## src/rtl/barret_1459_pkg.sv

```systemverilog
// Shared constants, state encoding and product fold for the mod-1459 multiplier front end.
// The fold maps a 22-bit product into 21 bits without changing its residue mod Q.
package barret_1459_pkg;

   localparam int unsigned Q      = 1459;
   localparam int unsigned W_IN   = 11;
   localparam int unsigned W_OUT  = 21;
   localparam int unsigned W_PROD = 2 * W_IN;
   localparam int unsigned FOLD_K = 2096583;   // 1459*1437, largest multiple of Q below 2^21
   localparam int unsigned CNT_W  = $clog2(W_IN);

   typedef enum logic [1:0] {
      IDLE,
      MUL,
      FOLD,
      HOLD
   } state_t;

   // Worst case 4190209 - FOLD_K = 2093626, so the difference always fits in W_OUT bits.
   function automatic logic [W_OUT-1:0] fold_prod(input logic [W_PROD-1:0] p);
      return p[W_PROD-1] ? W_OUT'(p - W_PROD'(FOLD_K)) : p[W_OUT-1:0];
   endfunction

endpackage

```

## src/rtl/modmul_prep_1459_serial_mul_11.sv

```systemverilog
// Serial shift-add multiplier, one multiplier bit per cycle.
// Latency: 11 step cycles after start, then a one-cycle done pulse with product stable.
// Backpressure: none; product holds until the next start.
module serial_mul_11
   import barret_1459_pkg::*;
(
   input  logic              clk,
   input  logic              rst_n,
   input  logic              start,
   input  logic [W_IN-1:0]   a,
   input  logic [W_IN-1:0]   b,
   output logic              done,
   output logic [W_PROD-1:0] product
);

   localparam logic [CNT_W-1:0] LAST_STEP = CNT_W'(W_IN - 1);

   logic [W_IN-1:0]   mcand;
   logic [W_IN-1:0]   mplier;
   logic [W_PROD-1:0] acc;
   logic [CNT_W-1:0]  cnt;
   logic              busy;

   always_ff @(posedge clk or negedge rst_n) begin
      if (!rst_n) begin
         mcand  <= '0;
         mplier <= '0;
         acc    <= '0;
         cnt    <= '0;
         busy   <= 1'b0;
         done   <= 1'b0;
      end else begin
         done <= 1'b0;
         if (start) begin
            mcand  <= a;
            mplier <= b;
            acc    <= '0;
            cnt    <= '0;
            busy   <= 1'b1;
         end else if (busy) begin
            // 22-bit accumulator cannot overflow: 2047*2047 < 2^22
            if (mplier[0]) begin
               acc <= acc + ({{(W_PROD-W_IN){1'b0}}, mcand} << cnt);
            end
            mplier <= mplier >> 1;
            if (cnt == LAST_STEP) begin
               busy <= 1'b0;
               done <= 1'b1;
            end else begin
               cnt <= cnt + CNT_W'(1);
            end
         end
      end
   end

   assign product = acc;

endmodule

```

## src/rtl/modmul_prep_1459.sv

```systemverilog
// Multiplies two 11-bit operands and folds the product to 21 bits, same residue mod 1459.
// Latency: out_valid rises 13 edges after accept (11 steps + done register + fold register).
// Backpressure: one operation in flight; dout/out_valid hold while out_ready is low.
module modmul_prep_1459
   import barret_1459_pkg::*;
(
   input  logic             clk,
   input  logic             rst_n,
   input  logic             in_valid,
   output logic             in_ready,
   input  logic [W_IN-1:0]  a,
   input  logic [W_IN-1:0]  b,
   output logic             out_valid,
   input  logic             out_ready,
   output logic [W_OUT-1:0] dout
);

   state_t            state;
   state_t            state_nxt;
   logic              start;
   logic              mul_done;
   logic [W_PROD-1:0] product;

   serial_mul_11 u_mul (
      .clk     (clk),
      .rst_n   (rst_n),
      .start   (start),
      .a       (a),
      .b       (b),
      .done    (mul_done),
      .product (product)
   );

   always_ff @(posedge clk or negedge rst_n) begin
      if (!rst_n) begin
         state <= IDLE;
         dout  <= '0;
      end else begin
         state <= state_nxt;
         if (state == FOLD) begin
            dout <= fold_prod(product);
         end
      end
   end

   always_comb begin
      state_nxt = state;
      start     = 1'b0;
      case (state)
         IDLE: begin
            if (in_valid) begin
               start     = 1'b1;
               state_nxt = MUL;
            end
         end
         MUL:     if (mul_done) state_nxt = FOLD;
         FOLD:    state_nxt = HOLD;
         HOLD:    if (out_ready) state_nxt = IDLE;
         default: state_nxt = IDLE;
      endcase
   end

   assign in_ready  = (state == IDLE);
   assign out_valid = (state == HOLD);

endmodule

```

## config.mk

```make
export PLATFORM = asap7
export DESIGN_NAME = modmul_prep_1459
export DESIGN_NICKNAME = d
export VERILOG_FILES = /design/src/rtl/barret_1459_pkg.sv /design/src/rtl/modmul_prep_1459_serial_mul_11.sv /design/src/rtl/modmul_prep_1459.sv
export SDC_FILE = /design/constraint.sdc
export NUM_CORES = 1
export LEC_CHECK = 0
export ABC_CLOCK_PERIOD_IN_PS = 980
export BUFFER_PORTS_ARGS = -buffer_cell BUFx3_ASAP7_75t_R
export CORE_ASPECT_RATIO = 1.2
export CORE_MARGIN = 1
export CORE_UTILIZATION = 60
export CORNER = TC
export CTS_BUF_LIST = BUFx8_ASAP7_75t_R
export DETAILED_ROUTE_END_ITERATION = 12
export HOLD_SLACK_MARGIN = 6.0
export PLACE_DENSITY = 0.81
export SLEW_MARGIN = 20
export SYNTH_ARGS = -nofsm -noshare
export SYNTH_HDL_FRONTEND = slang
export SYNTH_SLANG_ARGS = --single-unit
export TNS_END_PERCENT = 100
```

## constraint.sdc

```tcl
# times in ps, capacitances in fF
create_clock -name clk -period 980 [get_ports clk]
set_clock_uncertainty 20 [all_clocks]
set_input_delay 196 -clock clk [delete_from_list [all_inputs] [get_ports clk]]
set_output_delay 196 -clock clk [all_outputs]
set_load 3 [all_outputs]
```

==> results.json, run 1 <==
{
  "synth_warnings": 1,
  "path_class": "reg2reg",
  "holdPathStages": 1,
  "period_share_pct": 67.1,
  "synth_comb_area_leader": "compound AO/OA/AOI/OAI gates",
  "cp_cell_sequence": "INVx1, AO31x2, AO211x2, AND3x2, XNOR2x2, AND4x1, AOI221x1, AOI21x1, OA21x2, AO221x1, OA21x2",
  "reg2reg_slack_ps": 323,
  "dpl.hpwl_um": 1440,
  "cp.required_ps": 997,
  "holdPathEnd": "dout[12]",
  "worstRegToRegCells": 11,
  "htree_levels": 3,
  "outcome": "finished, final reports clean",
  "fill_cells": 856,
  "tightest_slew_ps": 240,
  "synthTopCellsByCount": "DFFASRHQNx1, AO21x1, INVx1",
  "fin_setup_tns_ps": 0,
  "cts_tree": "done",
  "layout-drive-gt1-share_pct": 34.7,
  "cpPeakStageDelay_ps": 138,
  "syn_inst": 749,
  "ys_top_cells_by_area": "DFFASRHQNx1, AO21x1, XNOR2x2",
  "grt_usage_pct": 10.7,
  "min_period_ps": 657,
  "synth_top_area_cell": "DFFASRHQNx1",
  "syn_to_final_growth_pct": 9.10,
  "synth_top_area_share_pct": 28.7,
  "start_util_pct": 60.9,
  "critical_path_arrival_ps": 674,
  "path_buf_inv": 1,
  "rows": 51,
  "coreArea_um2": 158,
  "path_clk_slew_ps": 15,
  "path_max_fanout": 27,
  "grt.overflow.total": 0,
  "n_antenna_cell": 0,
  "crit_family": "compound AO/OA/AOI/OAI gates",
  "slew_headroom_pct": 25.0,
  "yosys.area_share.simple_pct": 26.6,
  "drt_pass1_iterations": 4,
  "hold_class": "reg2reg",
  "rsz0062_at_grt": "false",
  "setup_viol": 0,
  "cts_setup_buffers": 0,
  "nNetsFinal": 863,
  "clock_sinks": 73,
  "critPathCaptureType": "flop",
  "io_pins": 49,
  "drtIter0Drc": 214,
  "insertion_delay_ps": 55,
  "die_area_um2": 216,
  "numPortBuffers": 48,
  "cts_resized": 0,
  "place.gp.congestion": 0.578,
  "wl_per_cell_um": 1.98,
  "r2r_end": "u_mul.product[18]",
  "cp-start-kind": "flop",
  "ant_nets": 0,
  "hold_viol": 0,
  "ys.flop_type": "DFFASRHQNx1",
  "grt_max_degree": 74,
  "dr_total_vias": 7085,
  "root_buffer": "BUFx8",
  "crit_top_cell": "OA21x2",
  "synth_fa_ha_area_share_pct": 1.16,
  "synthXorXnorAreaFrac_pct": 7.54,
  "maxSlewViolCount": 0,
  "synth_seq_cells": 73,
  "rr_startpoint": "u_mul.cnt[3]",
  "crit_slowest_cell": "DFFASRHQNx1",
  "ys_async_sr_fraction_pct": 100,
  "grt_pass1_wl_um": 3020,
  "cap_viol_max_count": 0,
  "holdBufCountCts": 0,
  "synth.avg_cell_area_um2": 0.129,
  "grt_pass1_vias": 6376,
  "cts_made_buffers": 9,
  "synth_area_um2": 96.5,
  "drt_wl_total_um": 1870,
  "synth.most_common_cell": "DFFASRHQNx1",
  "drc": 0,
  "hp-start": "dout[12]",
  "synth_compound_area_share_pct": 28.5,
  "crit_start": "u_mul.cnt[3]",
  "routed_via_density": 7.51,
  "ys_seq_area_share_pct": 28.7,
  "ys_types": 51,
  "die_w_um": 13.6,
  "die_h_um": 15.9,
  "clk_path_buf_depth": 2,
  "fmax_ghz": 1.52
}
state kept, by name, summed over array words and instances, names as in the netlist:
name / cells
dout: 21
state: 2
u_mul.busy: 1
u_mul.cnt: 4
u_mul.done: 1
u_mul.mcand: 11
u_mul.mplier: 11
u_mul.product: 22
stage by stage:
| step | hold WS, ps | area (um2) | util (%) | setup WS, ps | instances |
|---|---|---|---|---|---|
| after global placement | 36.3 | 103 | 64.9 | 349 | 925 |
| after detailed placement | 36.7 | 103 | 64.9 | 333 | 925 |
| after CTS | 36.4 | 105 | 66.3 | 328 | 941 |
| after floorplan | 34.7 | 99.6 | - | 458 | 821 |
| after global routing | 37.4 | 105 | 66.4 | 310 | 943 |
| final | 35.6 | 105 | 66.4 | 323 | 943 |
worst reg2reg max path, stage by stage, from the launching register on:
cell and delay [ps]:
DFFASRHQNx1 138, INVx1 129, AO31x2 63, AO211x2 25
AND3x2 38, XNOR2x2 33, AND4x1 31, AOI221x1 24
AOI21x1 49, OA21x2 41, AO221x1 28, OA21x2 21
worst max-delay path by stage:
stage	end	depth (start not counted)	slack, ps
2_1_floorplan	u_mul.product[18]	15	458
3_3_place_gp	u_mul.product[18]	12	349
3_5_place_dp	u_mul.product[18]	12	333
4_1_cts	u_mul.product[18]	12	328
5_1_grt	u_mul.product[18]	12	310
6_report	u_mul.product[18]	11	323
layout make-up:
cell class,count,area [um2],share of cell area [%]
timing repair buffer,52,4.67,4.43
sequential,73,27.7,26.3
inverter,69,3.11,2.95
tie,73,3.19,3.03
tap,102,2.97,2.83
clock inverter,6,0.408,0.388
clock buffer,10,1.75,1.66
multi-input combinational,558,61.5,58.4
routing by layer:
layer / GRT usage [%] / routed length [um]
M2: 24.1 / 662
M3: 23.5 / 1000
M4: 2.70 / 178
M5: 1.69 / 24
M6: 0 / 0
M7: 0 / 0
cells in the final DEF, fill, tap and decap left out, drive strengths merged, types with 28 or more instances in the layout:
cell type,synthesis,routed
OA21,30,30
AND2,59,59
XNOR2,41,41
TIEHI,1,73
NAND2,45,45
AND3,39,39
OR3,28,28
OAI21,28,28
BUF,48,62
AO21,70,70
DFFASRHQN,73,73
NOR2,48,48
INV,69,75
OA211,40,40
cells by family (layout without fill, tap and decap cells):
kind of cell	Yosys count	in the layout
xor+xnor	45	45
other cells	1	73
fa+ha+maj	8	8
simple gates	275	275
buf+inv	117	137
compound gates	230	230
flops	73	73
Power of run 1 is not shown: default switching activity piles up to over one toggle a cycle in this logic, so the estimate is an artifact.
==> run 2, diff against run 1 <==
--- a/config.mk
+++ b/config.mk
@@ -5,7 +5,8 @@
 export SDC_FILE = /design/constraint.sdc
 export NUM_CORES = 1
 export LEC_CHECK = 0
-export ABC_CLOCK_PERIOD_IN_PS = 980
+export ABC_AREA = 1
+export ABC_CLOCK_PERIOD_IN_PS = 670
 export BUFFER_PORTS_ARGS = -buffer_cell BUFx3_ASAP7_75t_R
 export CORE_ASPECT_RATIO = 1.2
 export CORE_MARGIN = 1
==> constraint.sdc (replaced) <==
# times in ps, capacitances in fF
create_clock -name clk -period 670 [get_ports clk]
set_clock_uncertainty 20 [all_clocks]
set_input_delay 134 -clock clk [delete_from_list [all_inputs] [get_ports clk]]
set_output_delay 134 -clock clk [all_outputs]
set_load 3 [all_outputs]
==> results.json, run 2 <==
{
  "power.density_nw_per_um2": 1790,
  "die_h_um": 16.1,
  "endpoint": "u_mul.product[11]",
  "yosys.area_share.simple_pct": 26.7,
  "synth_top_area_share_pct": 27.9,
  "m3_length_um": 951,
  "wl_m2_um": 675,
  "insertion_delay_ps": 56,
  "cp.required_ps": 680,
  "route.m4.wl_um": 120,
  "violations": "slew limit",
  "placed_cells": 1002,
  "wl_per_cell_um": 1.76,
  "clock_sinks": 73,
  "worst_slack_ps": 147,
  "cts_made_buffers": 9,
  "layout-drive-gt1-share_pct": 18.5,
  "grt_max_degree": 74,
  "ys.flop_type": "DFFASRHQNx1",
  "nNetsFinal": 938,
  "tightest_slew_ps": 333,
  "fmax_ghz": 1.91,
  "final_cells": 1017,
  "max-vdd-ir-drop_mv": 0.962,
  "ant_nets": 0,
  "drc": 0,
  "critical_path_arrival_ps": 533,
  "synth_compound_area_share_pct": 31.0,
  "maxSlewViolCount": 25,
  "path_class": "reg2reg",
  "r2r_end": "u_mul.product[11]",
  "crit_start": "u_mul.cnt[0]",
  "dp_slack_ps": 146,
  "fin_util_pct": 67.3,
  "grt_pass1_wl_um": 3050,
  "root_buffer": "BUFx8",
  "power.leakage_nw": 105,
  "cp-start-kind": "flop",
  "largest_register_ffs": 22,
  "synth_comb_area_leader": "compound AO/OA/AOI/OAI gates",
  "place.gp.congestion": 0.590,
  "synth_area_um2": 99.0,
  "final_cell_mix": "INVx1, OAI21x1, NOR2x1",
  "dpl.hpwl_um": 1460,
  "mostFrequentLayoutCell": "INVx1",
  "cts_setup_buffers": 0,
  "slew_headroom_pct": -4.07,
  "grt_pass1_vias": 6558,
  "synth_fa_ha_area_share_pct": 0.471,
  "critPathCaptureType": "flop",
  "setup_viol": 0,
  "synth_seq_cells": 73,
  "rr_startpoint": "u_mul.cnt[0]",
  "worstRegToRegCells": 14,
  "cap_viol_max_count": 0,
  "drt_wl_total_um": 1790,
  "die_w_um": 13.7,
  "die_area_um2": 221,
  "syn_to_final_growth_pct": 9.23,
  "drt_pass1_iterations": 4,
  "synth_warnings": 1,
  "synthTopCellsByCount": "INVx1, OAI21x1, NOR2x1",
  "numPortBuffers": 48,
  "synth.avg_cell_area_um2": 0.122,
  "reg2reg_slack_ps": 147,
  "cts_tree": "done",
  "hold_viol": 0,
  "routed_via_density": 6.84,
  "dr_total_vias": 6957,
  "ys_types": 43,
  "grt_usage_pct": 10.4,
  "htree_levels": 3,
  "rows": 51,
  "hold_slack_ps": 36.0,
  "hold_class": "reg2reg",
  "start_util_pct": 61.6,
  "ys_async_sr_fraction_pct": 100,
  "coreArea_um2": 161,
  "io_pins": 49,
  "period_share_pct": 78.1,
  "fin_setup_tns_ps": 0,
  "ys_top_cells_by_area": "DFFASRHQNx1, OAI21x1, NOR2x1",
  "synth_top_area_cell": "DFFASRHQNx1",
  "syn_inst": 813,
  "path_max_fanout": 32,
  "cts_resized": 0,
  "rsz0062_at_grt": "false",
  "synthXorXnorAreaFrac_pct": 4.06,
  "outcome": "complete, but fails checks",
  "path_clk_slew_ps": 15,
  "holdBufCountCts": 0,
  "synth.most_common_cell": "INVx1",
  "min_period_ps": 523,
  "grt.overflow.total": 0,
  "drtIter0Drc": 125,
  "clk_path_buf_depth": 2,
  "ys_seq_area_share_pct": 27.9,
  "n_antenna_cell": 0
}
[run 2: changes by cell type in the layout (fill, tap and decap cells not counted), sizes merged, moves of 11 or more]
cell / before / now
NOR2: 48 / 109
XNOR2: 41 / 1
AND3: 39 / 18
OA21: 30 / 10
OA211: 40 / 1
OR3: 28 / 8
AND2: 59 / 32
INV: 75 / 130
NAND2: 45 / 72
OR2: 14 / 2
OAI21: 28 / 107
AO21: 70 / 59
AOI21: 10 / 64
XOR2: 4 / 24
[run 2: kinds of logic (layout without fill, tap and decap cells)]
| kind of cell | after synthesis | in the layout |
|---|---|---|
| simple gates | 270 | 270 |
| fa+ha+maj | 3 | 3 |
| flops | 73 | 73 |
| other cells | 1 | 73 |
| xor+xnor | 25 | 25 |
| buf+inv | 166 | 196 |
| compound gates | 275 | 275 |
[run 2: through the flow]
| step | power, mW | instance area, um2 |
|---|---|---|
| after CTS | 0.195 | 108 |
| after detailed placement | 0.0934 | 106 |
| after global placement | 0.0933 | 106 |
| after global routing | 0.200 | 108 |
| after floorplan | 0.0874 | 102 |
| final | 0.193 | 108 |
[run 2: critical path, cell delays in order (launching register included)]
cell	delay [ps]
DFFASRHQNx1	95
BUFx3	69
NOR2x1	37
OAI21x1	31
AOI21x1	23
NAND3x1	35
NAND2x2	19
INVx1	15
NAND2x1	12
OAI21x1	30
INVx1	17
OAI21x1	23
AOI21x1	23
XOR2x2	34
OAI22x1	12
[run 2: routing by layer]
metal / GRT usage (%) / vias to the layer above / part of all wire [%]
M7: 0 / - / 0
M6: 0 / 0 / 0
M5: 2.22 / 0 / 2.2
M4: 1.90 / 54 / 6.7
M3: 22.5 / 301 / 53
M2: 23.9 / 3814 / 38
M1: - / 2788 / -
[run 2: final cells by class]
type	instances	area, um2
Sequential cell	73	27.7
Fill cell	930	52.5
Tie cell	73	3.19
Clock inverter	5	0.379
Inverter	125	5.60
Multi-Input combinational cell	573	61.7
Tap cell	102	2.97
Clock buffer	10	1.75
Timing Repair Buffer	56	4.90
[run 2: worst min-delay path by stage]
stage / cells after the start / endpoint / startpoint / slack, ps
finish: 1 / dout[3] / dout[3] / 36
floorplan: 1 / dout[10] / dout[10] / 35
CTS: 1 / dout[10] / dout[10] / 36
global route: 1 / dout[3] / dout[3] / 37
global placement: 1 / dout[10] / dout[10] / 36
detailed placement: 1 / dout[10] / dout[10] / 37
[run 2: power breakdown]
part | internal [mW] | switching, mW | total (mW)
registers | 0.0821 | 0 | 0.0822
logic | 0.00280 | 0.00629 | 0.00918
clock network | 0.0534 | 0.0484 | 0.102
total | 0.138 | 0.0547 | 0.193
(Power assumes the default switching activity.)
==> run 3, diff against run 2 <==
--- a/config.mk
+++ b/config.mk
@@ -6,7 +6,7 @@
 export NUM_CORES = 1
 export LEC_CHECK = 0
 export ABC_AREA = 1
-export ABC_CLOCK_PERIOD_IN_PS = 670
+export ABC_CLOCK_PERIOD_IN_PS = 540
 export BUFFER_PORTS_ARGS = -buffer_cell BUFx3_ASAP7_75t_R
 export CORE_ASPECT_RATIO = 1.2
 export CORE_MARGIN = 1
==> constraint.sdc (replaced) <==
# times in ps, capacitances in fF
create_clock -name clk -period 540 [get_ports clk]
set_clock_uncertainty 20 [all_clocks]
set_input_delay 108 -clock clk [delete_from_list [all_inputs] [get_ports clk]]
set_output_delay 108 -clock clk [all_outputs]
set_load 3 [all_outputs]
==> results.json, run 3 (synthesis results as in run 2) <==
{
  "fin_util_pct": 68.1,
  "outcome": "finished, final reports clean",
  "grt_usage_pct": 10.2,
  "numPortBuffers": 48,
  "r2r_end": "u_mul.product[17]",
  "design_area_um2": 109,
  "min_period_ps": 494,
  "placed_cells": 1006,
  "path_max_fanout": 21,
  "finalPower_mw": 0.242,
  "insertion_delay_ps": 55,
  "cp.required_ps": 556,
  "cts_setup_buffers": 0,
  "placed_cell_area_um2": 106,
  "slew_headroom_pct": 54.6,
  "dpl.hpwl_um": 1450,
  "clk_path_buf_depth": 2,
  "grt_pass1_vias": 6446,
  "holdBufCountCts": 0,
  "wl_per_cell_um": 1.73,
  "clock_sinks": 73,
  "worst_slack_ps": 46.4,
  "cpPeakStageDelay_ps": 89,
  "period_share_pct": 91.4,
  "dp_slack_ps": 48.8,
  "hold_slack_ps": 27.5,
  "grt.overflow.total": 0,
  "cts_resized": 0,
  "crit_slowest_cell": "DFFASRHQNx1",
  "cts_tree": "done",
  "drc": 0,
  "die_w_um": 13.7,
  "power.leakage_nw": 107,
  "path_class": "reg2reg",
  "htree_levels": 3,
  "n_antenna_cell": 0,
  "mostFrequentLayoutCell": "INVx1",
  "maxSlewViolCount": 0,
  "rows": 51,
  "routed_via_density": 6.69,
  "syn_to_final_growth_pct": 10.4,
  "start_util_pct": 61.6,
  "max-vdd-ir-drop_mv": 1.03,
  "path_clk_slew_ps": 18,
  "place.gp.congestion": 0.581,
  "largest_register_ffs": 22,
  "fmax_ghz": 2.03,
  "coreArea_um2": 161,
  "reg2reg_slack_ps": 46,
  "io_pins": 49,
  "hold_class": "in2async",
  "power.density_nw_per_um2": 2210,
  "fin_setup_tns_ps": 0,
  "drtIter0Drc": 134,
  "setup_viol": 0,
  "tightest_slew_ps": 145,
  "worstRegToRegCells": 13,
  "cap_viol_max_count": 0,
  "die_area_um2": 221,
  "root_buffer": "BUFx8",
  "rr_startpoint": "u_mul.cnt[0]",
  "grt_max_degree": 74,
  "die_h_um": 16.1,
  "final_cells": 1024,
  "crit_top_cell": "OAI21x1",
  "grt_pass1_wl_um": 3000,
  "rsz0062_at_grt": "false",
  "cp_cell_sequence": "BUFx3, AND2x2, OAI21x1, AND3x1, OAI21x1, XOR2x2, NAND2x2, OAI21x1, AO21x1, NAND2x1, NAND2x1, AND2x2, OAI21x1",
  "layout-drive-gt1-share_pct": 19.0,
  "drt_wl_total_um": 1780,
  "cp-start-kind": "flop",
  "critical_path_arrival_ps": 509,
  "hold_viol": 0,
  "dr_total_vias": 6850,
  "nNetsFinal": 944,
  "ant_nets": 0,
  "drt_pass1_iterations": 3,
  "final_cell_mix": "INVx1, OAI21x1, NOR2x1",
  "critPathCaptureType": "flop",
  "cts_made_buffers": 9
}
==> run 3: critical path: cells and delay by family, from the launching register on <==
kind	cells	cell delay (ps)
buffers and inverters	1	54
and+or+nand+nor	6	149
DFF	1	89
xor gates and xnor gates	1	48
AOI/OAI and AO/OA	5	106
==> run 3: worst max-delay path by stage <==
stage / startpoint / to / cells after the start
6_report: u_mul.cnt[0] / u_mul.product[17] / 13
5_1_grt: u_mul.cnt[0] / u_mul.product[18] / 15
4_1_cts: u_mul.cnt[0] / u_mul.product[17] / 13
3_5_place_dp: u_mul.cnt[0] / u_mul.product[17] / 13
3_3_place_gp: u_mul.cnt[0] / u_mul.product[17] / 13
2_1_floorplan: u_mul.cnt[0] / u_mul.product[16] / 17
==> run 3: final cells by class <==
class / instances / area [um2]
Sequential cell: 73 / 27.7
Multi-Input combinational cell: 573 / 61.7
Inverter: 125 / 5.60
Tap cell: 102 / 2.97
Fill cell: 882 / 51.3
Tie cell: 73 / 3.19
Timing Repair Buffer: 62 / 5.89
Clock buffer: 9 / 1.57
Clock inverter: 7 / 0.758
==> run 3: report_power, final <==
| group | switching [mW] | internal [mW] |
|---|---|---|
| combinational | 0.00799 | 0.00476 |
| sequential | 0 | 0.102 |
| clock | 0.0653 | 0.0621 |
| total | 0.0733 | 0.169 |
==> run 3: metal layers <==
metal / up-vias / GRT usage [%] / routed length, um
M4: 33 / 1.60 / 103
M3: 268 / 21.9 / 947
M2: 3747 / 23.4 / 682
M5: 0 / 2.70 / 41
M7: - / 0 / 0
M6: 0 / 0 / 0
M1: 2802 / - / -
